$ cat src/rtl/imm_encoder.sv
// rtl/imm_encoder.sv - packs a checked immediate into a RISC-V instruction word and buffers it for instruction-memory writes
//
// Ports:
//   clk, rst            clock and asynchronous active-high reset
//   in_valid/in_ready   request handshake; imm_src selects the format, imm is the
//                       value to place, base supplies all non-immediate bits
//   out_valid/out_ready output handshake from the 2-entry buffer head
//   out_instr, out_err  encoded word and its not-encodable flag
//   out_addr            word address for out_instr, advances per output handshake
//   err_count           saturating count of error words handed out
module imm_encoder #(
    parameter int DATA_WIDTH = 32,
    parameter int ADDR_WIDTH = 10,
    parameter int ADDR_BASE  = 0
) (
    input  logic                  clk,
    input  logic                  rst,
    input  logic                  in_valid,
    output logic                  in_ready,
    input  logic [2:0]            imm_src,
    input  logic [DATA_WIDTH-1:0] imm,
    input  logic [DATA_WIDTH-1:0] base,
    output logic                  out_valid,
    input  logic                  out_ready,
    output logic [DATA_WIDTH-1:0] out_instr,
    output logic [ADDR_WIDTH-1:0] out_addr,
    output logic                  out_err,
    output logic [7:0]            err_count
);

    logic [DATA_WIDTH-1:0] field;
    logic [DATA_WIDTH-1:0] mask;
    logic [DATA_WIDTH-1:0] enc;
    logic                  legal;

    // mask marks the immediate bit positions of the selected format; these
    // bits of base are always discarded, and only refilled when the value fits.
    always_comb begin
        field = '0;
        mask  = '0;
        legal = 1'b0;
        case (imm_src)
            3'b000, 3'b101: begin
                mask  = 32'hFFF0_0000;
                field = {imm[11:0], 20'b0};
                legal = (&imm[31:11]) | ~(|imm[31:11]);
            end
            3'b001: begin
                mask  = 32'hFE00_0F80;
                field = {imm[11:5], 13'b0, imm[4:0], 7'b0};
                legal = (&imm[31:11]) | ~(|imm[31:11]);
            end
            3'b010: begin
                mask  = 32'hFE00_0F80;
                field = {imm[12], imm[10:5], 13'b0, imm[4:1], imm[11], 7'b0};
                legal = ~imm[0] & ((&imm[31:12]) | ~(|imm[31:12]));
            end
            3'b011: begin
                mask  = 32'hFFFF_F000;
                field = {imm[31:12], 12'b0};
                legal = ~(|imm[11:0]);
            end
            3'b100: begin
                mask  = 32'hFFFF_F000;
                field = {imm[20], imm[10:1], imm[11], imm[19:12], 12'b0};
                legal = ~imm[0] & ((&imm[31:20]) | ~(|imm[31:20]));
            end
            default: begin
                // reserved formats: no field to clear, base passes through
                mask  = '0;
                field = '0;
                legal = 1'b0;
            end
        endcase
        enc = (base & ~mask) | (legal ? field : '0);
    end

    logic [DATA_WIDTH-1:0] mem_instr [2];
    logic                  mem_err   [2];
    logic                  wr_ptr;
    logic                  rd_ptr;
    logic [1:0]            count;
    logic                  push;
    logic                  pop;

    // in_ready looks only at the registered count, never at out_ready
    assign in_ready  = ~rst & (count != 2'd2);
    assign out_valid = (count != 2'd0);
    assign push      = in_valid & in_ready;
    assign pop       = out_valid & out_ready;
    assign out_instr = out_valid ? mem_instr[rd_ptr] : '0;
    assign out_err   = out_valid & mem_err[rd_ptr];

    always_ff @(posedge clk or posedge rst) begin
        if (rst) begin
            for (int i = 0; i < 2; i++) begin
                mem_instr[i] <= '0;
                mem_err[i]   <= 1'b0;
            end
            wr_ptr    <= 1'b0;
            rd_ptr    <= 1'b0;
            count     <= 2'd0;
            out_addr  <= ADDR_WIDTH'(ADDR_BASE);
            err_count <= 8'd0;
        end else begin
            if (push) begin
                mem_instr[wr_ptr] <= enc;
                mem_err[wr_ptr]   <= ~legal;
                wr_ptr            <= ~wr_ptr;
            end
            if (pop) begin
                rd_ptr   <= ~rd_ptr;
                out_addr <= out_addr + ADDR_WIDTH'(1);
                if (mem_err[rd_ptr] && (err_count != 8'hFF))
                    err_count <= err_count + 8'd1;
            end
            case ({push, pop})
                2'b10:   count <= count + 2'd1;
                2'b01:   count <= count - 2'd1;
                default: count <= count;
            endcase
        end
    end

endmodule
$ cat config.mk
export PLATFORM = asap7
export DESIGN_NAME = imm_encoder
export DESIGN_NICKNAME = d
export VERILOG_FILES = /design/src/rtl/imm_encoder.sv
export SDC_FILE = /design/constraint.sdc
export NUM_CORES = 1
export LEC_CHECK = 0
export ABC_AREA = 1
export ABC_CLOCK_PERIOD_IN_PS = 625
export BUFFER_PORTS_ARGS = -buffer_cell BUFx3_ASAP7_75t_R
export CAP_MARGIN = 10
export CORE_MARGIN = 1.5
export CORE_UTILIZATION = 35
export CORNER = WC
export CTS_BUF_LIST = BUFx2_ASAP7_75t_R BUFx4_ASAP7_75t_R BUFx8_ASAP7_75t_R
export DETAILED_ROUTE_END_ITERATION = 7
export MAX_ROUTING_LAYER = M5
export PLACE_DENSITY = 0.56
export SETUP_SLACK_MARGIN = 15.0
export SLEW_MARGIN = 20
export SYNTH_ARGS = -nofsm -noshare
export SYNTH_HDL_FRONTEND = slang
export SYNTH_SLANG_ARGS = --single-unit
export TNS_END_PERCENT = 10
$ cat constraint.sdc
# times in ps, capacitances in fF
create_clock -name clk -period 625 [get_ports clk]
set_input_delay 125 -clock clk [delete_from_list [all_inputs] [get_ports clk]]
set_output_delay 125 -clock clk [all_outputs]
set_load 1 [all_outputs]
==> metrics.csv, run 1 <==
metric,value,unit
outcome,"complete, no violations",
area_growth,23.14,%
max_slew_margin,24.82,%
setup_tns,0,ps
synthDistinctLibCells,28,
path_cells,BUFx4 -> AND2x2 -> AO21x1 -> NOR2x1 -> BUFx3,
wl_per_cell,2.202,µm
critPathKind,reg2out,
port-buffer-count,123,
path_clk_slew,39,ps
synth_top_area_cell,DFFASRHQNx1,
yosysMostFrequentCell,AOI21x1,
drv_slew,0,
critical_path.top_delay_family,buffers and inverters,
drv_cap,0,
hold_viol,0,
synthArstFlopShare,100.0,%
row_count,55,
synth_top_area_share,41.76,%
synthSimpleGateAreaFrac,22.27,%
crit_cells,5,
drt_iter0_drc,123,
worst_path_largest_cell_delay,105,ps
cts_buffers,9,
wirelength_m2,813,µm
drive_gt1_share,34.70,%
grt_max_degree,68,
syn_inst,573,
post-route-drc-count,0,
endpoint_kind,primary output,
cp.buffers_inverters,2,
setup_violations,0,
vias,5869,
vias_per_cell,6.587,
clk_latency,94,ps
synthAdderAreaFrac,0,%
cts_tree,done,
leakagePower,0.9496,µW
synth_ff_type,DFFASRHQNx1,
min_path_type,in2async,
fp.dieW,18.11,µm
critPathRequiredTime,500,ps
grt_pass1_vias,5681,
overflow,0,
ys_seq_area_share,41.76,%
layout.nets,849,
syn_avg_cell_area,0.1394,µm²
startpoint_type,flip-flop,
core_area,223.7,µm²
synth-xor-area-share,3.815,%
cp_slowest_cell,DFFASRHQNx1,
initial_utilization,35.71,%
drtAntennaViolNets,0,
hpwl,1470,µm
cts_setup_buffers,0,
cp_max_fo,33,
cts_resized,0,
gp_congestion,0.5915,
route.m3.wl,902,µm
critical_path_arrival,460,ps
drt_wl_total,1962,µm
synth_comb_area_leader,compound AO/OA/AOI/OAI gates,
synth_area,79.88,µm²
worstMarginPinSlew,240.6,ps
grt.total_usage,9.642,%
synth_commonest_cells,"111 x AOI21x1, 88 x DFFASRHQNx1, 82 x AND2x2",
die_h,18.11,µm
grt_pass1_wl,3062,µm
min_period_over_period,93.63,%
finClkSkew,6.458,ps
ys_ff_latch,88,
max_freq,1709,MHz
clockBufferDepth,2,
ctsHoldBuffers,0,
dr.pass1.iters,3,
htree_levels,3,
ios,124,
clock_sinks,88,
power.density,7503,mW/mm²
reg2reg_depth,9,
antenna_cells,0,
die_area,327.9,µm²
routed-wl-m4,193,µm
root_buffer,BUFx4,
ys_warn_count,1,
fin_crit,585.2,ps
timing.hold.ws,35.76,ps
ys_top_cells_by_area,"DFFASRHQNx1 42%, AOI21x1 16%, AND2x2 9.0%",
ir_drop,2.902,mV
synth_compound_area_share,25.94,%
rsz0062_at_grt,no,
-- through the flow --
stage | power (µW) | util [%] | instances | instance area (µm²) | setup WS (ps)
final | 738.1 | 43.97 | 891 | 98.37 | 39.81
after global routing | 773.4 | 43.97 | 891 | 98.37 | 21.96
after CTS | 745.6 | 43.43 | 887 | 97.18 | 17.93
after detailed placement | 677.8 | 42.83 | 873 | 95.82 | 60.83
after global placement | 673.2 | 42.83 | 873 | 95.82 | 73.50
after floorplan | 551.1 | - | 660 | 83.69 | 90.90
-- sequential cells by signal, indices dropped and copies added (netlist names) --
signal	count
wr_ptr	1
rd_ptr	1
err_count	8
mem_instr	64
mem_err	2
count	2
out_addr	10
-- cell type report --
type | count | area [µm²]
fillers | 1141 | 125.4
multi-input cells | 407 | 41.55
flip-flops and latches | 88 | 33.36
repair buffers | 137 | 12.83
tie cells | 88 | 3.849
well taps | 110 | 3.208
inverters | 47 | 2.216
clock buffers | 10 | 1.094
clock inverters | 4 | 0.2624
-- cell families (layout without fill, tap and decap cells) --
| family | Yosys count | count (layout) |
|---|---|---|
| XOR/XNOR | 19 | 19 |
| other | 1 | 88 |
| AO/OA/AOI/OAI | 190 | 190 |
| AND/OR/NAND/NOR | 198 | 198 |
| flip-flops | 88 | 88 |
| buffers and inverters | 77 | 198 |
-- power by group --
group | switching [µW] | leakage, µW | internal, µW
clock network | 42.4 | 0.0217 | 26.3
logic | 189 | 0.704 | 214
registers | 40.0 | 0.224 | 226
total | 271 | 0.950 | 466
-- worst reg2reg max path, stage by stage (launching register included) --
cell         delay (ps)
DFFASRHQNx1          98
BUFx4               107
AND2x2               64
AO21x1               36
NOR2x1               26
INVx1                21
AOI21x1              36
NAND2x1              42
NOR2x1               24
XOR2x2               54
-- routing by layer --
layer,vias to the layer above,GRT usage (%),part of all wire (%)
M6,0,-,0
M5,0,1.831,2.7
M4,55,2.449,9.8
M2,3285,18.04,41
M3,318,13.96,46
M1,2211,-,-
M7,-,-,0
-- final timing paths --
kind | end | startpoint | slack (ps)
setup / recovery | out_err | rd_ptr | 40
hold / removal | out_addr[9] | rst | 36
setup reg to reg | err_count[2] | rd_ptr | 89
hold reg to reg | mem_instr[9] | mem_instr[9] | 100
max in group asynchronous | mem_instr[35] | rst | 391
min in group clk | mem_instr[38] | base[6] | 55
-- placed cells by master, fill, tap and decap left out, types with 4 or more instances in the layout --
| master | instances |
|---|---|
| BUFx3 | 128 |
| XOR2x2 | 19 |
| AOI21x1 | 111 |
| NAND2x1 | 27 |
| NOR2x1 | 59 |
| DFFASRHQNx1 | 88 |
| AND2x2 | 82 |
| INVx2 | 6 |
| BUFx4 | 10 |
| OA211x2 | 5 |
| TIEHIx1 | 88 |
| AO22x1 | 6 |
| AND3x1 | 18 |
| INVx1 | 41 |
| AND4x1 | 4 |
| AO32x1 | 7 |
| AO21x1 | 54 |
(Power assumes the default switching activity.)
==> run 2: changes to the inputs <==
==> constraint.sdc (replaced) <==
# times in ps, capacitances in fF
create_clock -name clk -period 625 [get_ports clk]
set_input_delay 31.25 -clock clk [delete_from_list [all_inputs] [get_ports clk]]
set_output_delay 31.25 -clock clk [all_outputs]
set_load 1 [all_outputs]
==> run 2 against run 1 <==
Via count grew 1.2%. Critical path depth is the same. Wire length shrank 1.2%. Clock-buffer cell count shrank 1. Sequential power is essentially flat. Largest cell class unchanged.
==> metrics.csv, run 2 (synthesized netlist as in run 1, its figures left out) <==
metric,value,unit
dp_cells,871,
initial_utilization,35.71,%
clockPowerShare,8.7,%
layout_common_cells,"125 x BUFx3, 111 x AOI21x1, 88 x DFFASRHQNx1, 88 x TIEHIx1, 82 x AND2x2",
grt_max_degree,68,
cp_max_fo,33,
layout.cells.non_filler,932,
grt_util_m2,17.51,%
switching_share,36.57,%
antenna_cells,0,
grt_use_m3,13.87,%
outcome,"complete, no violations",
worstMarginPinSlew,251.5,ps
min_period_over_period,86.33,%
fin_crit,539.6,ps
fp.dieW,18.11,µm
die_area,327.9,µm²
fillers,1165,
power_frac_comb,55.2,%
final_area,101.4,µm²
seq_power_share,36.1,%
clk_latency,94,ps
cts_resized,0,
grt_pass1_vias,5771,
power.density,7325,mW/mm²
post-route-drc-count,0,
dr.pass1.iters,3,
path_clk_slew,40,ps
ios,124,
path_cells,INVx2 -> BUFx2 -> AO21x1 -> AOI21x1 -> BUFx3,
min_path_type,in2reg,
top_regs,"mem_instr x64, out_addr x10, err_count x8",
ff_latch_area,33.36,µm²
final_common_cell,BUFx3,
cts_tree,done,
clock_sinks,88,
finClkSkew,6.136,ps
cts_buffers,9,
setup_tns,0,ps
max_freq,1853,MHz
vias_per_cell,6.371,
largest_reg_flops,64,
hp-start,imm_src[2],
core_area,223.7,µm²
hold_viol,0,
clockBufferDepth,2,
use_m4,2.605,%
ir_drop,2.222,mV
startpoint_type,flip-flop,
layout.nets,891,
critPathRequiredTime,594,ps
hpwl,1441,µm
max_slew_margin,21.40,%
vias,5938,
critical_path_arrival,508,ps
drv_cap,0,
gp_congestion,0.5924,
drtAntennaViolNets,0,
rrSetupSlack,144,ps
multi_input_area,41.55,µm²
r2r_start,count[0],
root_buffer,BUFx4,
drt_wl_total,1938,µm
endpoint_kind,primary output,
design_power_total,742.8,µW
power.internal,470.2,µW
leakagePower,0.9853,µW
rsz0062_at_grt,no,
row_count,55,
drt_iter0_drc,105,
htree_levels,3,
top_register,mem_instr,
drv_slew,0,
crit_path_start,rd_ptr,
power_switching,271.6,µW
grt.total_usage,9.514,%
cp_slowest_cell,DFFASRHQNx1,
port-buffer-count,123,
wl_per_cell,2.079,µm
grt_pass1_wl,3043,µm
setup_violations,0,
area_growth,26.94,%
die_h,18.11,µm
postPlaceCellArea,95.56,µm²
worst_path_largest_cell_delay,158,ps
drive_gt1_share,37.96,%
busiest_layer,M2,
overflow,0,
critPathKind,reg2out,
==> run 2: area by class of cell <==
cell class	count	area share, %
Sequential cell	88	32.90
Tap cell	110	3.163
Tie cell	88	3.796
Clock buffer	9	0.9058
Inverter	47	2.185
Multi-Input combinational cell	407	40.98
Clock inverter	4	0.2876
Timing Repair Buffer	179	15.79
==> run 2: final timing paths <==
path | to | cells past startpoint
setup reg to reg | mem_instr[1] | 7
min in group asynchronous | out_addr[9] | 5
hold / removal | mem_instr[29] | 4
max in group asynchronous | mem_instr[3] | 7
setup / recovery | out_instr[29] | 5
hold reg to reg | mem_instr[19] | 2
==> run 2: what timing repair did <==
action | 4_1_cts | 5_1_grt
hold endpoints to repair | 120 | 16
setup buffers | 0 | 0
hold buffers | 39 | 3
==> run 2: critical path, delay by kind of cell (launching register included) <==
kind | cells | cell delay [ps]
flip-flops | 1 | 158
AO/OA/AOI/OAI | 2 | 79
buffers and inverters | 3 | 171
==> run 2: routing by layer <==
metal,up-vias,wire [µm]
M7,-,0
M5,0,50
M2,3268,799
M3,325,898
M1,2294,-
M6,0,0
M4,51,189
==> run 2: per-stage QoR <==
step / worst slack (ps) / hold slack, ps / utilization, %
after global routing: 53.43 / 0.2959 / 45.32
after CTS: 65.46 / 0.1884 / 44.52
after detailed placement: 129.2 / 67.75 / 42.71
after global placement: 136.9 / 66.90 / 42.71
final: 85.42 / 3.962 / 45.32
after floorplan: 182.0 / 41.84 / -
==> run 2: power by group through the flow <==
| stage | Clock [µW] | Sequential [µW] | Combinational (µW) |
|---|---|---|---|
| 4_1_cts | 66.8 | 269 | 408 |
| 6_report | 64.6 | 268 | 410 |
| 3_5_place_dp | 0 | 273 | 403 |
| 3_3_place_gp | 0 | 271 | 401 |
| 5_1_grt | 70.2 | 272 | 437 |
| 2_1_floorplan | 0 | 265 | 286 |
==> run 3: changes to the inputs <==
==> constraint.sdc (replaced) <==
# times in ps, capacitances in fF
create_clock -name clk -period 625 [get_ports clk]
set_input_delay 93.75 -clock clk [delete_from_list [all_inputs] [get_ports clk]]
set_output_delay 93.75 -clock clk [all_outputs]
set_load 1 [all_outputs]
==> run 3 against run 2 <==
Clock skew grew 0.59 ps. Sequential cell count is the same. Sequential share of layout area grew 0.70 points. Cell count shrank 3.9%. Critical path type unchanged. Critical endpoint is now out_instr[12]. Largest cell class unchanged. Largest power group unchanged.
==> metrics.csv, run 3 (synthesized netlist as in run 1, its figures left out) <==
metric,value,unit
grt_pass1_vias,5660,
cts_tree,done,
crit_path_start,count[1],
power_switching,274.3,µW
critPathRequiredTime,531,ps
port-buffer-count,123,
worstMarginPinSlew,214.9,ps
row_count,55,
grt_pass1_wl,3032,µm
hpwl,1483,µm
final_common_cell,BUFx3,
critical_path_arrival,481,ps
cp_max_fo,22,
gp_congestion,0.6190,
seq_power_share,35.4,%
setup_tns,0,ps
grt_max_degree,70,
worst_path_largest_cell_delay,108,ps
core_area,223.7,µm²
die_area,327.9,µm²
reg2reg_depth,9,
grt.total_usage,9.537,%
post-route-drc-count,0,
endpoint_kind,primary output,
critPathKind,reg2out,
wl_per_cell,2.177,µm
r2r-end,err_count[2],
switching_share,36.51,%
startpoint_type,flip-flop,
htree_levels,3,
drt_iter0_drc,134,
power_frac_comb,54.0,%
crit_path_end,out_instr[12],
clock_sinks,88,
layout.nets,852,
final_area,99.30,µm²
finish.utilization,44.39,%
largest_reg_flops,64,
power.internal,476.2,µW
outcome,"complete, no violations",
min_period_over_period,92.01,%
setup_violations,0,
drv_cap,0,
ctsHoldBuffers,0,
drtAntennaViolNets,0,
power.density,7567,mW/mm²
drive_gt1_share,35.11,%
drv_slew,0,
top_regs,"mem_instr x64, out_addr x10, err_count x8",
cts_setup_buffers,0,
cts_buffers,9,
top_register,mem_instr,
area_growth,24.31,%
die_h,18.11,µm
dp_cells,874,
drt_wl_total,1951,µm
vias_per_cell,6.619,
postPlaceCellArea,95.88,µm²
leakagePower,0.9789,µW
clockPowerShare,10.6,%
finClkSkew,6.729,ps
path_cells,AND2x2 -> BUFx2 -> AO21x1 -> AOI21x1 -> BUFx3,
fin_crit,575.1,ps
clockBufferDepth,2,
vias,5931,
root_buffer,BUFx4,
min_path_type,in2async,
ios,124,
max_slew_margin,32.86,%
cp_slowest_cell,DFFASRHQNx1,
layout_common_cells,"127 x BUFx3, 111 x AOI21x1, 88 x DFFASRHQNx1, 88 x TIEHIx1, 82 x AND2x2",
path_clk_slew,39,ps
cts_resized,0,
ir_drop,2.215,mV
overflow,0,
hold_viol,0,
fp.dieW,18.11,µm
layout.cells.non_filler,896,
clk_latency,95,ps
antenna_cells,0,
r2r_start,count[1],
rrSetupSlack,111,ps
rsz0062_at_grt,no,
initial_utilization,35.71,%
max_freq,1739,MHz
dr.pass1.iters,3,
==> run 3: changes by cell type in the layout (fill, tap and decap cells not counted), moves of 2 or more <==
cell and change:
BUFx2 -42, BUFx3 +2, INVx5 +2, BUFx10 -2, INVx3 -2, BUFx8 +3
==> run 3: layer usage <==
layer  up-vias  wire (µm)  track usage, %
M5           0         60           2.091
M6           0          0               -
M7           -          0               -
M2        3324        822           18.05
M3         338        886           13.59
M4          50        182           2.221
M1        2219          -               -
==> run 3: how the worst min path moves through the flow <==
stage	start	endpoint
after floorplan	mem_err[0]	mem_err[0]
after global placement	mem_instr[19]	mem_instr[19]
after detailed placement	mem_instr[7]	mem_instr[7]
after CTS	base[3]	mem_instr[3]
after global routing	rst	mem_instr[2]
final	rst	err_count[5]
==> run 3: worst max-delay path: cells and delay by family, from the launching register on <==
family / cells / cell delay [ps]
flops: 1 / 108
compound gates: 2 / 78
buf+inv: 2 / 125
simple gates: 1 / 70
==> run 3: final cells by class <==
type                            count  area [µm²]
Tie cell                           88       3.849
Clock buffer                       12       1.443
Clock inverter                      4      0.3208
Fill cell                        1169       124.4
Inverter                           47       2.216
Tap cell                          110       3.208
Sequential cell                    88       33.36
Timing Repair Buffer              140       13.36
Multi-Input combinational cell    407       41.55
==> run 3: power groups by stage <==
stage | registers [µW] | logic, µW | clock network [µW]
3_3_place_gp | 269 | 403 | 0
2_1_floorplan | 265 | 286 | 0
4_1_cts | 267 | 407 | 81.2
5_1_grt | 270 | 431 | 85.2
3_5_place_dp | 271 | 405 | 0
6_report | 266 | 405 | 79.8
==> run 3: stage by stage <==
stage	setup WS, ps	power (µW)	hold WS [ps]
after floorplan	122.2	551.1	96.51
after global placement	109.3	672.8	100.9
after detailed placement	100.6	676.2	101.0
after CTS	41.60	754.8	19.85
after global routing	24.78	786.4	4.248
final	49.94	751.5	11.90
